File: src/rtl/pipe_adder.sv
`timescale 1ns/1ps
// -----------------------------------------------------------------------------
// pipe_adder
//
// Pipelined add/subtract unit for the band-pass filter datapath. The WIDTH-bit
// carry chain is split into STAGES chunks of CW = WIDTH/STAGES bits; stage k
// adds chunk k and registers the chunk result together with its carry, the
// operands still to be consumed, the partial result and the sub flag.
//
// Arithmetic: b_eff = sub ? ~b : b, carry0 = sub ? ~c_in : c_in,
//             sum = a + b_eff + carry0 (mod 2^WIDTH), so sub gives a - b - c_in.
//
// Handshake: a beat moves on a clock edge when its valid is high and the
// receiver's ready is high. The whole pipe stalls together:
//   advance = !out_valid || out_ready, in_ready = advance.
// Bubbles are carried through, never squeezed out.
//
// Ports:
//   clock      rising-edge clock
//   reset_n    asynchronous active-low reset
//   in_valid   operand beat valid
//   in_ready   unit accepts a beat this cycle
//   a, b       operands (WIDTH bits)
//   c_in       carry-in (add) / borrow-in (sub)
//   sub        0 = add, 1 = subtract
//   out_valid  result valid
//   out_ready  downstream accepts the result
//   sum        result (WIDTH bits)
//   c_out      raw carry out of the MSB (sub: 1 = no borrow)
//   overflow   signed two's-complement overflow
//
// Build option: define PIPE_ADDER_SAT_EN to saturate sum to the signed limit
// on overflow (limit picked by a[MSB]); c_out and overflow stay raw.
// -----------------------------------------------------------------------------
module pipe_adder #(
    parameter int WIDTH  = 16,
    parameter int STAGES = 4
) (
    input  logic             clock,
    input  logic             reset_n,
    input  logic             in_valid,
    output logic             in_ready,
    input  logic [WIDTH-1:0] a,
    input  logic [WIDTH-1:0] b,
    input  logic             c_in,
    input  logic             sub,
    output logic             out_valid,
    input  logic             out_ready,
    output logic [WIDTH-1:0] sum,
    output logic             c_out,
    output logic             overflow
);

    localparam int CW   = WIDTH / STAGES;
    localparam int LAST = STAGES - 1;
    localparam int MSB  = WIDTH - 1;
    // Inter-stage registers exist only between stages; keep at least one entry
    // so the declarations stay legal for STAGES == 1.
    localparam int PIPE = (STAGES > 1) ? STAGES - 1 : 1;

    if (WIDTH % STAGES != 0) begin : g_bad_cfg
        $error("pipe_adder: WIDTH must be divisible by STAGES");
    end

    // Per-stage valid bits; the last one is out_valid.
    logic [STAGES-1:0] valid_q, valid_d;

    // Beat payload between stage k and stage k+1.
    logic [WIDTH-1:0]  a_q   [PIPE];
    logic [WIDTH-1:0]  a_d   [PIPE];
    logic [WIDTH-1:0]  b_q   [PIPE];
    logic [WIDTH-1:0]  b_d   [PIPE];
    logic [WIDTH-1:0]  res_q [PIPE];
    logic [WIDTH-1:0]  res_d [PIPE];
    logic [PIPE-1:0]   sub_q, sub_d;
    logic [PIPE-1:0]   carry_q, carry_d;

    // Output registers of the final stage.
    logic [WIDTH-1:0]  sum_q, sum_d;
    logic              c_out_q, c_out_d;
    logic              ovf_q, ovf_d;

    logic              advance;

    assign advance  = !valid_q[LAST] || out_ready;
    assign in_ready = advance;

    for (genvar k = 0; k < STAGES; k++) begin : g_stage
        logic [WIDTH-1:0] a_in, b_in, r_in, res_w;
        logic             c_st, s_in, v_in;
        logic [CW-1:0]    b_chunk;
        logic [CW:0]      chunk_sum;

        if (k == 0) begin : g_first
            assign a_in = a;
            assign b_in = b;
            assign c_st = sub ^ c_in;      // carry0 = sub ? ~c_in : c_in
            assign r_in = '0;
            assign s_in = sub;
            assign v_in = in_valid;
        end else begin : g_next
            assign a_in = a_q[k-1];
            assign b_in = b_q[k-1];
            assign c_st = carry_q[k-1];
            assign r_in = res_q[k-1];
            assign s_in = sub_q[k-1];
            assign v_in = valid_q[k-1];
        end

        // b travels raw; each stage inverts only the chunk it consumes.
        assign b_chunk   = s_in ? ~b_in[k*CW +: CW] : b_in[k*CW +: CW];
        assign chunk_sum = {1'b0, a_in[k*CW +: CW]} + {1'b0, b_chunk}
                         + {{CW{1'b0}}, c_st};

        always_comb begin
            res_w              = r_in;
            res_w[k*CW +: CW]  = chunk_sum[CW-1:0];
        end

        assign valid_d[k] = v_in;

        if (k == LAST) begin : g_out
            logic ovf_w;
            // b_chunk[CW-1] is the MSB of b_eff in the top chunk.
            assign ovf_w   = (a_in[MSB] == b_chunk[CW-1]) && (res_w[MSB] != a_in[MSB]);
            assign ovf_d   = ovf_w;
            assign c_out_d = chunk_sum[CW];
`ifdef PIPE_ADDER_SAT_EN
            // Operands share a sign on overflow, so a[MSB] gives the true sign.
            assign sum_d = !ovf_w    ? res_w :
                           a_in[MSB] ? {1'b1, {MSB{1'b0}}} :
                                       {1'b0, {MSB{1'b1}}};
`else
            assign sum_d = res_w;
`endif
        end else begin : g_fwd
            assign a_d[k]     = a_in;
            assign b_d[k]     = b_in;
            assign res_d[k]   = res_w;
            assign sub_d[k]   = s_in;
            assign carry_d[k] = chunk_sum[CW];
        end
    end

    always_ff @(posedge clock or negedge reset_n) begin
        if (!reset_n) begin
            valid_q <= '0;
            sub_q   <= '0;
            carry_q <= '0;
            for (int k = 0; k < LAST; k++) begin
                a_q[k]   <= '0;
                b_q[k]   <= '0;
                res_q[k] <= '0;
            end
            sum_q   <= '0;
            c_out_q <= 1'b0;
            ovf_q   <= 1'b0;
        end else if (advance) begin
            valid_q <= valid_d;
            for (int k = 0; k < LAST; k++) begin
                a_q[k]     <= a_d[k];
                b_q[k]     <= b_d[k];
                res_q[k]   <= res_d[k];
                sub_q[k]   <= sub_d[k];
                carry_q[k] <= carry_d[k];
            end
            sum_q   <= sum_d;
            c_out_q <= c_out_d;
            ovf_q   <= ovf_d;
        end
    end

    assign out_valid = valid_q[LAST];
    assign sum       = sum_q;
    assign c_out     = c_out_q;
    assign overflow  = ovf_q;

endmodule
File: config.mk
export PLATFORM = ihp-sg13g2
export DESIGN_NAME = pipe_adder
export DESIGN_NICKNAME = d
export VERILOG_FILES = /design/src/rtl/pipe_adder.sv
export SDC_FILE = /design/constraint.sdc
export NUM_CORES = 1
export LEC_CHECK = 0
export BUFFER_PORTS_ARGS = -buffer_cell sg13g2_buf_2
export CORE_MARGIN = 35
export CORE_UTILIZATION = 45
export DETAILED_ROUTE_END_ITERATION = 12
export PLACE_DENSITY_LB_ADDON = 0.12
export SETUP_SLACK_MARGIN = 0.1
export SYNTH_ARGS = -nofsm -noshare
export SYNTH_HDL_FRONTEND = slang
export SYNTH_SLANG_ARGS = --single-unit
File: constraint.sdc
create_clock -name clock -period 1.3 [get_ports clock]
set_input_delay 0.39 -clock clock [delete_from_list [all_inputs] [get_ports clock]]
set_output_delay 0.39 -clock clock [all_outputs]
set_load 0.005 [all_outputs]
File: ihp-sg13g2_excerpts/config.mk
# From ihp-sg13g2/config.mk (excerpt)
# The design's config.mk overrides what is set with ?=.
export DONT_USE_CELLS += \
sg13g2_lgcp_1 \
sg13g2_sighold \
sg13g2_slgcp_1 \
sg13g2_dfrbp_2
export CORE_MARGIN ?= 17.5
export PLACE_DENSITY ?= 0.65
export MIN_ROUTING_LAYER    ?= Metal2
export MAX_ROUTING_LAYER    ?= Metal5
File: ihp-sg13g2_excerpts/tech.lef
# From ihp-sg13g2/lef/sg13g2_tech.lef (excerpt)
LAYER Metal2
  TYPE ROUTING ;
  DIRECTION VERTICAL ;
  PITCH 0.48 ;
  WIDTH 0.20 ;
END Metal2
LAYER Metal3
  TYPE ROUTING ;
  DIRECTION HORIZONTAL ;
  PITCH 0.42 ;
  WIDTH 0.20 ;
END Metal3
LAYER Metal4
  TYPE ROUTING ;
  DIRECTION VERTICAL ;
  PITCH 0.48 ;
  WIDTH 0.20 ;
END Metal4
LAYER Metal5
  TYPE ROUTING ;
  DIRECTION HORIZONTAL ;
  PITCH 0.42 ;
  WIDTH 0.20 ;
END Metal5
# From ihp-sg13g2/lef/sg13g2_stdcell.lef (excerpt)
SITE CoreSite
  CLASS CORE ;
  SIZE 0.48 BY 3.78 ;
END CoreSite
File: ihp-sg13g2_excerpts/setRC.tcl
# From ihp-sg13g2/setRC.tcl (excerpt)
# Resistance in kohm and capacitance in pF, per um of wire. Final timing uses extracted values instead.
set_layer_rc -layer Metal2 -resistance 2.53519E-03 -capacitance 1.69121E-04
set_layer_rc -layer Metal3 -resistance 1.54329E-03 -capacitance 1.82832E-04
set_layer_rc -layer Metal4 -resistance 6.31424E-04 -capacitance 1.66454E-04
set_layer_rc -layer Metal5 -resistance 6.84051E-04 -capacitance 8.57431E-05
set_wire_rc -signal -resistance 2.07259E-03 -capacitance 1.73072E-04
set_wire_rc -clock -resistance 2.48603E-03 -capacitance 1.44812E-04
File: ihp-sg13g2_excerpts/cells.lib
/* An excerpt, not the whole library; the values are those that the flow read. Cells: for some kinds
   of gate, the type with the most total area after synthesis (run 1). It also covers part of the
   worst setup path after layout (run 1). Some of that path's arcs have their delay table, with only
   the index points near the path's slews and loads. Of an arc's conditions, only those that set its
   delay on the path are kept. Everything else is left out. */
/* ihp-sg13g2/lib/sg13g2_stdcell_typ_1p20V_25C.lib */
library (sg13g2_stdcell_typ_1p20V_25C) {
  delay_model : table_lookup;
  capacitive_load_unit (1,pf);
  leakage_power_unit : "1pW";
  time_unit : "1ns";
  voltage_unit : "1V";
  nom_temperature : 25;
  nom_voltage : 1.2;
  operating_conditions (sg13g2_stdcell_typ_1p20V_25C) {
    process : 1;
    temperature : 25;
    voltage : 1.2;
  }
  lu_table_template (TIMING_DELAY_7x7ds1) {
    variable_1 : input_net_transition;
    variable_2 : total_output_net_capacitance;
  }
  cell (sg13g2_a21oi_1) {
    area : 9.072;
    cell_leakage_power : 114.477;
    pin (Y) {
      direction : "output";
      function : "!((A1*A2)+B1)";
      max_capacitance : 0.3;
    }
    pin (A1) {
      direction : "input";
      capacitance : 0.00301392;
    }
    pin (A2) {
      direction : "input";
      capacitance : 0.00304949;
    }
    pin (B1) {
      direction : "input";
      capacitance : 0.00287829;
    }
  }
  cell (sg13g2_a22oi_1) {
    area : 10.8486;
    pin (Y) {
      direction : "output";
      function : "!((A1*A2)+(B1*B2))";
      max_capacitance : 0.3;
      timing () {
        related_pin : "A1";
        timing_sense : negative_unate;
        timing_type : combinational;
        when : "(A2 * B1)";
        cell_rise (TIMING_DELAY_7x7ds1) {
          index_1 ("0.0186, 0.0966");
          index_2 ("0.001, 0.0234");
          values ( \
            "0.0540753, 0.18555", \
            "0.082028, 0.218856" \
          );
        }
      }
    }
    pin (A1) {
      direction : "input";
      capacitance : 0.00310361;
    }
    pin (A2) {
      direction : "input";
      capacitance : 0.00309569;
    }
    pin (B1) {
      direction : "input";
      capacitance : 0.00303787;
    }
    pin (B2) {
      direction : "input";
      capacitance : 0.00301539;
    }
  }
  cell (sg13g2_buf_2) {
    area : 9.072;
    pin (X) {
      direction : "output";
      function : "A";
      max_capacitance : 0.6;
      timing () {
        related_pin : "A";
        timing_sense : positive_unate;
        timing_type : combinational;
        cell_rise (TIMING_DELAY_7x7ds1) {
          index_1 ("0.0966, 0.174");
          index_2 ("0.001, 0.0468");
          values ( \
            "0.0935084, 0.164723", \
            "0.117733, 0.190429" \
          );
        }
      }
    }
    pin (A) {
      direction : "input";
      capacitance : 0.00261926;
    }
  }
  cell (sg13g2_dfrbpq_1) {
    area : 48.9888;
    cell_leakage_power : 510.516;
    pin (Q) {
      direction : "output";
      function : "IQ";
      max_capacitance : 0.3;
    }
    pin (CLK) {
      direction : "input";
      capacitance : 0.00276968;
    }
    pin (D) {
      direction : "input";
      capacitance : 0.00141962;
    }
    pin (RESET_B) {
      direction : "input";
      capacitance : 0.00508666;
    }
    ff (IQ,IQN) {
      clear : "RESET_B'";
      clocked_on : "CLK";
      next_state : "D";
    }
  }
  cell (sg13g2_dfrbpq_2) {
    area : 50.8032;
    pin (Q) {
      direction : "output";
      function : "IQ";
      max_capacitance : 0.6;
      timing () {
        related_pin : "CLK";
        timing_sense : non_unate;
        timing_type : rising_edge;
        cell_fall (TIMING_DELAY_7x7ds1) {
          index_1 ("0.0186, 0.0966");
          index_2 ("0.001, 0.0468, 0.078");
          values ( \
            "0.166796, 0.229169, 0.264228", \
            "0.204373, 0.266674, 0.301771" \
          );
        }
      }
    }
    pin (CLK) {
      direction : "input";
      capacitance : 0.00277906;
    }
    pin (D) {
      direction : "input";
      capacitance : 0.00142328;
    }
    pin (RESET_B) {
      direction : "input";
      capacitance : 0.00513072;
    }
    ff (IQ,IQN) {
      clear : "RESET_B'";
      clocked_on : "CLK";
      next_state : "D";
    }
  }
  cell (sg13g2_mux2_1) {
    area : 18.144;
    cell_leakage_power : 246.339;
    pin (X) {
      direction : "output";
      function : "(!S*A0)+(S*A1)";
      max_capacitance : 0.3;
    }
    pin (A0) {
      direction : "input";
      capacitance : 0.00278055;
    }
    pin (A1) {
      direction : "input";
      capacitance : 0.00288461;
    }
    pin (S) {
      direction : "input";
      capacitance : 0.00505031;
    }
  }
  cell (sg13g2_nand2b_1) {
    area : 9.072;
    pin (Y) {
      direction : "output";
      function : "!(!A_N*B)";
      max_capacitance : 0.3;
      timing () {
        related_pin : "A_N";
        timing_sense : positive_unate;
        timing_type : combinational;
        cell_fall (TIMING_DELAY_7x7ds1) {
          index_1 ("0.0186, 0.0966");
          index_2 ("0.001, 0.0234");
          values ( \
            "0.0626503, 0.158686", \
            "0.0948581, 0.191487" \
          );
        }
      }
    }
    pin (A_N) {
      direction : "input";
      capacitance : 0.00224218;
    }
    pin (B) {
      direction : "input";
      capacitance : 0.00302537;
    }
  }
  cell (sg13g2_o21ai_1) {
    area : 9.072;
    cell_leakage_power : 126.64;
    pin (Y) {
      direction : "output";
      function : "!((A1+A2)*B1)";
      max_capacitance : 0.3;
      timing () {
        related_pin : "A1";
        timing_sense : negative_unate;
        timing_type : combinational;
        cell_rise (TIMING_DELAY_7x7ds1) {
          index_1 ("0.0186, 0.0966, 0.174");
          index_2 ("0.001, 0.0234, 0.039");
          values ( \
            "0.0668415, 0.223627, 0.330984", \
            "0.0953483, 0.256032, 0.363672", \
            "0.113884, 0.283765, 0.391799" \
          );
        }
        cell_fall (TIMING_DELAY_7x7ds1) {
          index_1 ("0.0966, 0.174");
          index_2 ("0.001, 0.0234");
          values ( \
            "0.0732122, 0.176555", \
            "0.089886, 0.206298" \
          );
        }
      }
      timing () {
        related_pin : "A2";
        timing_sense : negative_unate;
        timing_type : combinational;
        cell_fall (TIMING_DELAY_7x7ds1) {
          index_1 ("0.0186, 0.0966");
          index_2 ("0.001, 0.0234");
          values ( \
            "0.0393224, 0.133673", \
            "0.0625656, 0.168741" \
          );
        }
      }
    }
    pin (A1) {
      direction : "input";
      capacitance : 0.00337155;
    }
    pin (A2) {
      direction : "input";
      capacitance : 0.0033406;
    }
    pin (B1) {
      direction : "input";
      capacitance : 0.00320963;
    }
  }
  cell (sg13g2_xnor2_1) {
    area : 14.5152;
    cell_leakage_power : 194.767;
    pin (Y) {
      direction : "output";
      function : "!(A^B)";
      max_capacitance : 0.3;
    }
    pin (A) {
      direction : "input";
      capacitance : 0.00562179;
    }
    pin (B) {
      direction : "input";
      capacitance : 0.00508831;
    }
  }
}
Yosys cells after proc, flatten, opt, wreduce, memory -nomap -nowiden --
Index checks and enable logic that the tools add are counted.
Storage, ports and cells: word-level logic and storage cells 37, output and inout bits 20, bits in registers 148, bits of input ports 38
Cells by class: eq/ne operators 2, bitwise operators 5, reduce and logical (&&, ||, !) cells 3, multiplexer cells 4, add/subtract/negate cells 8
Operator list (number):
- $add 4x4->5 | 4
- $add 5x1->5 | 4
- $mux 4 | 4
- $not 4->4 | 4
- $eq 1x1->1 | 1
- $logic_and 1x1->1 | 1
- $logic_not 1->1 | 1
- $logic_or 1x1->1 | 1
- $ne 1x1->1 | 1
- $xor 1x1->1 | 1

Depth between registers and ports, before layout --
Gate-level depths: netlist (run 1).
depth in word-level cells 6, depth in mapped cells 7, gate-level depth less buffers 6

Worst setup path after synthesis (run 1) --
Ideal clock, no wire load.
path kind input -> output, start point in out_ready, end point out in_ready, cell stages on the path 5, data required time 0.910 ns, setup slack -0.018 ns, path buffers 3, arrival 0.928 ns, path through nor2b_1 > buf_1 > inv_1 > buf_1 > buf_1
On the way: cells in the longest elaborated chain, start to end 1
RTL lines:
- start: declaration | RTL line 48 | input logic out_ready,
- $logic_or 1x1->1 | RTL line 85 | assign advance = !valid_q[LAST] || out_ready;
- end: declaration | RTL line 42 | output logic in_ready,
No other way between the ends.

Worst setup path after layout (run 1) --
start point reg b_q (netlist bit g_stage[2].b_in[9]), end point reg carry_q[2]
On the way: cells in the longest elaborated chain, start to end 4
RTL lines:
- start: declaration | RTL line 71 | logic [WIDTH-1:0] b_q [PIPE];
- start signal: indexed assignment | RTL line 162 | b_q[k] <= b_d[k];
- $not 4->4 | RTL line 111 | assign b_chunk = s_in ? ~b_in[k*CW +: CW] : b_in[k*CW +: CW];
- $mux 4 * | RTL line 111
- $add 4x4->5 * | RTL line 112 | assign chunk_sum = {1'b0, a_in[k*CW +: CW]} + {1'b0, b_chunk}
- $add 5x1->5 * | RTL line 113 | + {{CW{1'b0}}, c_st};
- end signal: indexed assignment | RTL line 165 | carry_q[k] <= carry_d[k];
- end: declaration | RTL line 76 | logic [PIPE-1:0] carry_q, carry_d;
Mark *: on every way between the ends. The rest lies on a longest branch, timed or not. A chain may end at the register's enable or synchronous reset.

Cells and area after synthesis (run 1), for the excerpt's cell types --
Instances and area:
- dfrbpq_1 | number 100, total area 4898.9 µm²
- mux2_1 | number 73, total area 1324.5 µm²
- xnor2_1 | number 23, total area 333.8 µm²
- o21ai_1 | number 36, total area 326.6 µm²
- a21oi_1 | number 25, total area 226.8 µm²
- nand2b_1 | number 12, total area 108.9 µm²
- a22oi_1 | number 6, total area 65.1 µm²
- buf_2 | number 6, total area 54.4 µm²
- types not in the excerpt (19) | number 166, total area 1623.9 µm²
- total | number 447, total area 8962.9 µm²

Slew, load and delay along the final worst setup path (run 1) --
Loads are pin plus wire capacitance. Wire resistance can move a delay away from a plain table lookup.
Start of the path: path kind register -> register, launch clock arrival 0.2948 ns
Arc by arc:
- dfrbpq_2 | pins CLK->Q, transitions rise->fall, wire delay to the input 0.0000 ns, input slew 0.0293 ns, load 0.0300 pF, cell delay 0.2110 ns
- nand2b_1 | pins A_N->Y, transitions fall->fall, wire delay to the input 0.0007 ns, input slew 0.0585 ns, load 0.0080 pF, cell delay 0.1091 ns
- a22oi_1 | pins A1->Y, transitions fall->rise, wire delay to the input 0.0001 ns, input slew 0.0624 ns, load 0.0078 pF, cell delay 0.1109 ns
- o21ai_1 | pins A1->Y, transitions rise->fall, wire delay to the input 0.0001 ns, input slew 0.1050 ns, load 0.0121 pF, cell delay 0.1270 ns
- a221oi_1 | pins A1->Y, transitions fall->rise, wire delay to the input 0.0001 ns, input slew 0.0929 ns, load 0.0034 pF, cell delay 0.1557 ns
- buf_2 | pins A->X, transitions rise->rise, wire delay to the input 0.0000 ns, input slew 0.1129 ns, load 0.0162 pF, cell delay 0.1223 ns
- o21ai_1 | pins A2->Y, transitions rise->fall, wire delay to the input 0.0001 ns, input slew 0.0461 ns, load 0.0052 pF, cell delay 0.0658 ns
- o21ai_1 | pins A1->Y, transitions fall->rise, wire delay to the input 0.0001 ns, input slew 0.0608 ns, load 0.0064 pF, cell delay 0.1203 ns
At the end point: arrival 1.3181 ns, data required time 1.4568 ns, setup slack 0.1387 ns

==> impl_summary.md, run 1 <==
Status
The run finished, with violations left. The final reports fail on max-fanout violations.

Power and ir drop
The power per cell area is 1230 nW/µm². The relative contribution of combinational cells to total power is 28.1%. The leakage component of the power is 0.607 µW. The peak supply drop is 0.0146 V. The internal portion of the total power is 9960 µW. In this run switching power makes up 23.6% of total power. In this run, flip-flops and latches consume 50.5% of the power. Power comes to 13,000 µW. In this run the power spent charging and discharging nets is 3080 µW. The power share of the clock group is 21.4%.

Timing
Hold is met by 268 ps. The max-fanout violation count is 1. The shortest period the worst path allows is 1160 ps. The worst pin sits at a relative slew slack of 91.1%.

The number of endpoints with negative hold slack in the final report came to 0. The number of pins with negative max-slew slack in the final report is 0. Timing would allow up to 861 MHz.

Dividing the final minimum period by the clock period gives 89.3%. At the pin with the least slew margin, the transition time is 224 ps. The final clock skew is 7.60 ps. Setup violations remaining at the end of the flow were counted as 0.

Setup repair after global routing could not meet its margin everywhere.

Placed design
The number of port buffers is 57. The global placer's final weighted congestion is 0.501. The wire-length estimate of the detail-placed layout is 11.4 mm.

Worst hold path
The startpoint of the worst hold path is a[6]. The worst hold path belongs to the class in2reg. The worst hold path passes through 3 cells. The path with the worst hold slack has its endpoint at g_stage[1].a_in[6]$_DFFE_PN0P_.

Route
Summed over all layers, the routed wires come to 15.0 mm. The average vias per placed instance is 5.92. The routed layout has 3,417 vias. Once detail routing completed, the nets flagged for antenna violations numbered 0. The first-pass iteration count of the detailed router is 4. The routed wirelength normalized by instance count is 25.9 µm. The violation count after the first detailed-routing iteration is 92.

The remaining routing DRC violations is 0.

Global routing
The number of global-route vias before repair is 3,680. The first global-routing pass estimated 23.3 mm of wire. The maximum number of pins on one net before global-route repair is 17. The initial antenna violation count was 0. For this run, the total global-route usage over all layers was measured as 4.50%. The total overflow left after global routing is 0.

Synth
The synthesized design devotes to its leading area cell type 54.7% of total area. After synthesis, the cell types taking the most area are dfrbpq_1 (55%), mux2_1 (15%), xnor2_1 (3.7%). The unique cell type count in the Yosys netlist is 27.

Counting flops and latches in the post-synthesis netlist gives 100. The total standard cell area after synthesis is 8960 µm². Yosys instantiated no cell more often than dfrbpq_1. The mean post-synth cell area is 20.1 µm². The post-synthesis sequential area ratio is 54.7%. The dominant cell type by area after synthesis is dfrbpq_1. By count the netlist is led by dfrbpq_1 (100), mux2_1 (73), o21ai_1 (36). For this run, the number of Yosys warnings is 1. The flip-flop cell with the highest count after synthesis is dfrbpq_1. Synthesis produced a netlist whose cell count is 447. Synthesis produced a netlist with a net count of 485.

Critical path
The kind of cell with the highest combined delay along the critical path is compound AO/OA/AOI/OAI gates. The worst register-to-register path has a depth of 7. The critical path launch point type is a register.

The number of buffers and inverters on the critical path is 1. At the worst endpoint, the arrival time is 1320 ps. The signal on the critical path passes through nand2b_1 -> a22oi_1 -> o21ai_1 -> a221oi_1 -> buf_2 -> o21ai_1 -> o21ai_1. At the worst endpoint, the required time is 1460 ps. The most critical setup path has its startpoint at g_stage[2].b_in[9]$_DFFE_PN0P_. STA classifies the critical path endpoint as a register. The startpoint-to-endpoint class of the critical path is reg2reg. The destination of the worst register-to-register timing path is carry_q[2]$_DFFE_PN0P_. The maximum single-stage delay on the critical path is 210 ps. The cell with the largest stage delay on the worst path is dfrbpq_2. The largest fanout of any net on the critical path is 6. The worst register-to-register path has a setup slack of 140 ps.

The reg-to-reg startpoint is g_stage[2].b_in[9]$_DFFE_PN0P_. In this design, the critical path's most frequently occurring cell is o21ai_1.

Final layout
The multi-input logic area is 3600 µm². The final-stage net count is 605. The layout cell share with drive strength beyond 1 is 21.0%.

The number of fillers in the final layout is 1,031. The repair_antennas step left the layout with diodes totalling 0. Relative to the synthesized area, the layout overhead comes to 18.6%. Registers take 4930 µm².

Clock tree
The number of clock sinks is 100. The H-tree was split into 4 levels. Clock tree synthesis inserted a total of 17 buffers.

The number of buffers between clock root and the deepest sink is 2. At the later pin of the worst-skew pair, clock insertion delay measures 300 ps. The post-cts hold buffer count is 0. The root cell of the clock tree is buf_8. TritonCTS built the clock tree. The clock transition at the registers of the reported paths is 30 ps.

Floorplanning
The core region is 19,100 µm². The effective utilization at floorplan is 46.8%. The floorplan step defined a die boundary enclosing 44,600 µm². During I/O placement, the number of pins put on the boundary was 58.

The die is 211 µm tall. The tapcell count is 0. In this run the horizontal extent of the chip is 211 µm.

The floorplan has 36 rows.

Run
The max-capacitance violation count is 0.
-- per-stage QoR --
| step | cells | TNS [ps] | area, µm² | worst slack (ps) | utilization [%] |
|---|---|---|---|---|---|
| finish | 577 | 0 | 10600 | 139 | 55.6 |
| global route | 577 | 0 | 10600 | 42.6 | 55.6 |
| CTS | 568 | 0 | 10500 | 109 | 54.9 |
| detailed placement | 536 | -302 | 9660 | -47.5 | 50.5 |
| global placement | 536 | -798 | 9660 | -63.9 | 50.5 |
| floorplan | 447 | 0 | 9010 | 104 | - |
-- logic make-up after synthesis --
| kind of cell | after synthesis | share of synthesized area, % |
|---|---|---|
| AOI/OAI and AO/OA | 81 | 9.03 |
| xor gates and xnor gates | 36 | 5.83 |
| buffers and inverters | 47 | 5.24 |
| DFF | 100 | 54.7 |
| muxes | 74 | 15.0 |
| and+or+nand+nor | 109 | 10.2 |
-- metal layers --
metal,wire (µm),share of wire [%],track usage (%)
Metal3,7540,50,8.46
Metal2,7240,48,9.62
Metal4,165,1.1,0
Metal5,0,0,0
-- worst register-to-register path, delay by kind of cell, from the launching register on --
kind | cells | stage delay [ps]
and+or+nand+nor | 1 | 110
AOI/OAI and AO/OA | 5 | 590
buffers and inverters | 1 | 120
DFF | 1 | 210
-- how the worst max path moves through the flow --
stage	endpoint	slack, ps	cells after the start
final	carry_q[2]$_DFFE_PN0P_	140	7
after detailed placement	g_stage[2].b_in[14]$_DFFE_PN0P_	-50	5
after global routing	c_out$_DFFE_PN0P_	40	8
after CTS	in_ready	110	3
after global placement	g_stage[2].b_in[12]$_DFFE_PN0P_	-60	5
after floorplan	overflow$_DFFE_PN0P_	100	7
-- cells in the final DEF, fill, tap and decap left out, types with 2 or more instances in the layout --
master,n
nand2_1,24
nor3_1,7
dfrbpq_1,84
or2_1,3
a21oi_1,25
and2_1,12
buf_16,16
o21ai_1,36
xnor2_1,23
buf_4,4
buf_8,5
buf_2,74
inv_1,20
nand3_1,3
dfrbpq_2,16
nor2b_2,2
mux2_1,73
nand2b_1,12
a22oi_1,6
xor2_1,13
nand3b_1,5
nor2b_1,12
buf_1,57
a21o_1,7
a221oi_1,6
nor2_1,28
-- state kept, by name (all words and copies together), names as in the netlist --
signal        cells
g_stage.a_in     24
valid_q           4
g_stage.b_in     24
sum              16
overflow          1
sub_q             3
c_out             1
g_stage.r_in     24
carry_q           3
-- timing repair --
| item | in CTS | in global routing |
|---|---|---|
| gates resized for setup | 4 | 17 |
| setup endpoints to repair | 6 | 8 |
| pin swaps | 2 | 10 |
| setup buffers | 3 | 9 |
| hold endpoints to repair | 0 | 0 |
-- power groups by stage --
| stage | Combinational [µW] | Sequential [µW] | Clock, µW |
|---|---|---|---|
| after global routing | 4070 | 6720 | 2950 |
| after floorplan | 2960 | 6290 | 0 |
| after detailed placement | 3520 | 6600 | 0 |
| after global placement | 3450 | 6580 | 0 |
| after CTS | 3610 | 6580 | 2850 |
| final | 3660 | 6590 | 2790 |
-- cell type report --
type	instances	share of cell area, %
Inverter	9	0.478
Multi-Input combinational cell	300	33.9
Clock inverter	12	0.614
Sequential cell	100	46.3
Timing Repair Buffer	139	11.6
Clock buffer	17	7.05
No activity file was read; power rests on OpenSTA's default activity.
==> run 2, diff against run 1 <==
- clock period: 1.3 -> 1.37 ns (I/O delays scaled with it)
==> run 2 against run 1 <==
  * The run still ends with max-fanout violations unresolved
  * Total power shrank 6.7%
  * Non-clock buffer count is 15 lower
  * Sequential share of layout area rose by 0.53 points
  * Highest routed layer unchanged
  * Clock skew decreased by 1.8 ps
  * Routed wire length decreased by 4.6%
  * Global-route usage decreased by 0.13 points
  * Largest cell class unchanged
  * Flip-flop and latch count did not move
  * Critical path depth is the same
  * Final area shrank 1.5%
  * First-iteration DRC count down 28%
  * Clock-buffer cell count stayed put
  * Sequential power decreased by 5.3%
==> impl_summary.md, run 2 (synthesis gave the netlist of run 1 again) <==
Global routing
Global routing consumed, over all layers together, 4.37% of the routing resources. For this run the aggregate overflow at the end of global routing stands at 0. The first-pass GRT wire length is 22.5 mm.

The initial antenna violation count is 0. The maximum number of pins on one net before global-route repair is 17. The number of global-route vias before repair is 3,509.

Route
The post-route antenna net violation count is 0. The routed wirelength normalized by instance count is 25.4 µm. Summed over all layers, the routed wires come to 14.3 mm.

For this block, the via count after detailed routing is 3,298. The detailed router put a total of 7.10 mm of wire on Metal2. The highest metal layer used by the detailed router is Metal4.

The remaining routing DRC violations is 0. The total Metal3 wirelength after detailed routing is 7.11 mm. In this run, the number of DRC markers left after iteration 0 of detailed routing was 66.

In the detailed route, the total length drawn on Metal4 is 50 µm. The average vias per placed instance is 5.87. Before antenna repair, the detailed router went through 4 iterations.

Power and ir drop
The peak supply drop is 0.0134 V. The leakage component of the power is 0.610 µW. Power spread over the standard cell area amounts to 1160 nW/µm².

Status
The flow ran to the end, but the final reports show violations. The checks that failed: max-fanout violations.

Run
The tool flagged a number of max-cap violations equal to 0.

Clock tree
The root cell of the clock tree is buf_8. The number of buffers created by CTS is 17. The post-cts hold buffer count is 0. The number of clock sinks is 100. The clock insertion delay at the later pin of the skew report is 290 ps. The H-tree generated during clock tree synthesis spans 4 levels.

The longest clock path from root to sink contains 2 buffers. The clock transition at the registers of the reported paths is 30 ps. TritonCTS built the clock tree.

Final layout
Leaving out fill and tap cells, the most frequent cells in the layout are dfrbpq_1 (94), mux2_1 (73), buf_2 (70). The number of antenna repair diodes is 0. The most common library cell in the layout ignoring fill and taps is dfrbpq_1. The final-stage net count is 590. Cells with a size suffix above 1 make up 18.9% of the layout. The area added between synthesis and finish is 16.8%.

Floorplanning
The floorplan has 36 rows. The die covers 44,600 µm². The overall die width is 211 µm. The flow inserted 0 tap cells. For this design the top-level I/O count stands at 58.

The effective utilization at floorplan is 46.8%. The standard cell core area is 19,100 µm². The die span in y is 211 µm.

Timing
The worst path in the final design needs a cycle of 1200 ps, including I/O delays and setup. Setup repair after global routing could not meet its margin everywhere. The post-route worst hold slack is 282 ps. The total of endpoints with negative setup slack in the final report is 0. The setup TNS after final layout is 0 ps. On the final layout, the worst clock skew is 5.81 ps. The highest attainable clock frequency is 831 MHz. The max-fanout violation count is 1. The final cycle utilization of the critical path is 87.8%. Measured against its own limit, the worst slew margin works out to 91.6%. The number of endpoints with negative hold slack in the final report is 0. The pin slew with the least headroom to its limit is 211 ps.

The number of pins with negative max-slew slack in the final report was 0.

Critical path
The kind of end point of the critical path is a register. The startpoint-to-endpoint class of the critical path is reg2reg. The required time of the critical path is 1530 ps. The reg-to-reg startpoint is sub_q[1]$_DFFE_PN0P_. STA classifies the critical path startpoint as a register.

The largest fanout of any net on the critical path is 8. The beginning of the critical path is sub_q[1]$_DFFE_PN0P_. For the worst setup path, the data arrival time is 1360 ps.

Worst hold path
The startpoint of the worst hold path is g_stage[1].r_in[0]$_DFFE_PN0P_. The class of the tightest hold or removal check is reg2reg.

Placed design
The global placer's final weighted congestion is 0.504. The number of port buffers is 57. The half-perimeter wire length after placement is 11.2 mm.
## run 2: worst paths after layout
path	end	cells past startpoint	slack, ps
max in group asynchronous	g_stage[1].b_in[12]$_DFFE_PN0P_	3	600
worst max-delay path	carry_q[2]$_DFFE_PN0P_	7	170
worst min register to register	g_stage[1].r_in[0]$_DFFE_PN0P_	2	280
min in group asynchronous	sum[15]$_DFFE_PN0P_	1	350
worst min-delay path	g_stage[1].r_in[0]$_DFFE_PN0P_	2	280
worst max register to register	carry_q[2]$_DFFE_PN0P_	7	170
## run 2: per-layer routing
layer,GRT usage (%),vias to the layer above
Metal5,0,-
Metal4,0,0
Metal3,8.05,16
Metal2,9.52,1458
Metal1,-,1824
## run 2: repair_timing
item,CTS,global route
endpoints found under the setup margin,2,8
setup buffers,0,9
pin swaps,0,4
gates resized for setup,2,8
## run 2: power breakdown
part           switching, µW  total, µW  internal, µW
combinational           1390       3290          1910
sequential               585       6240          5660
clock                    855       2630          1770
## run 2: worst max-delay path, cell delays in order, from the launching register on
cell and delay (ps):
dfrbpq_1 280, xor2_1 220, a21oi_1 60, nor2b_1 80, a221oi_1 130, buf_2 120
o21ai_1 70, o21ai_1 100
## run 2: final cells by class
type	count	area, µm²
clock inverters	12	65.3
inverters	9	50.8
repair buffers	124	1100
flip-flops and latches	100	4910
multi-input cells	300	3600
fillers	1067	8670
clock buffers	17	749
## run 2: stage by stage
stage | power (µW) | utilization [%] | cells | instance area, µm² | worst slack (ps)
after floorplan | 8750 | - | 447 | 8970 | 92.8
after global placement | 9410 | 49.9 | 524 | 9560 | 74.3
after detailed placement | 9480 | 49.9 | 524 | 9560 | 43.0
after CTS | 12200 | 54.2 | 553 | 10400 | 101
after global routing | 12800 | 54.7 | 562 | 10500 | 84.2
final | 12200 | 54.7 | 562 | 10500 | 167
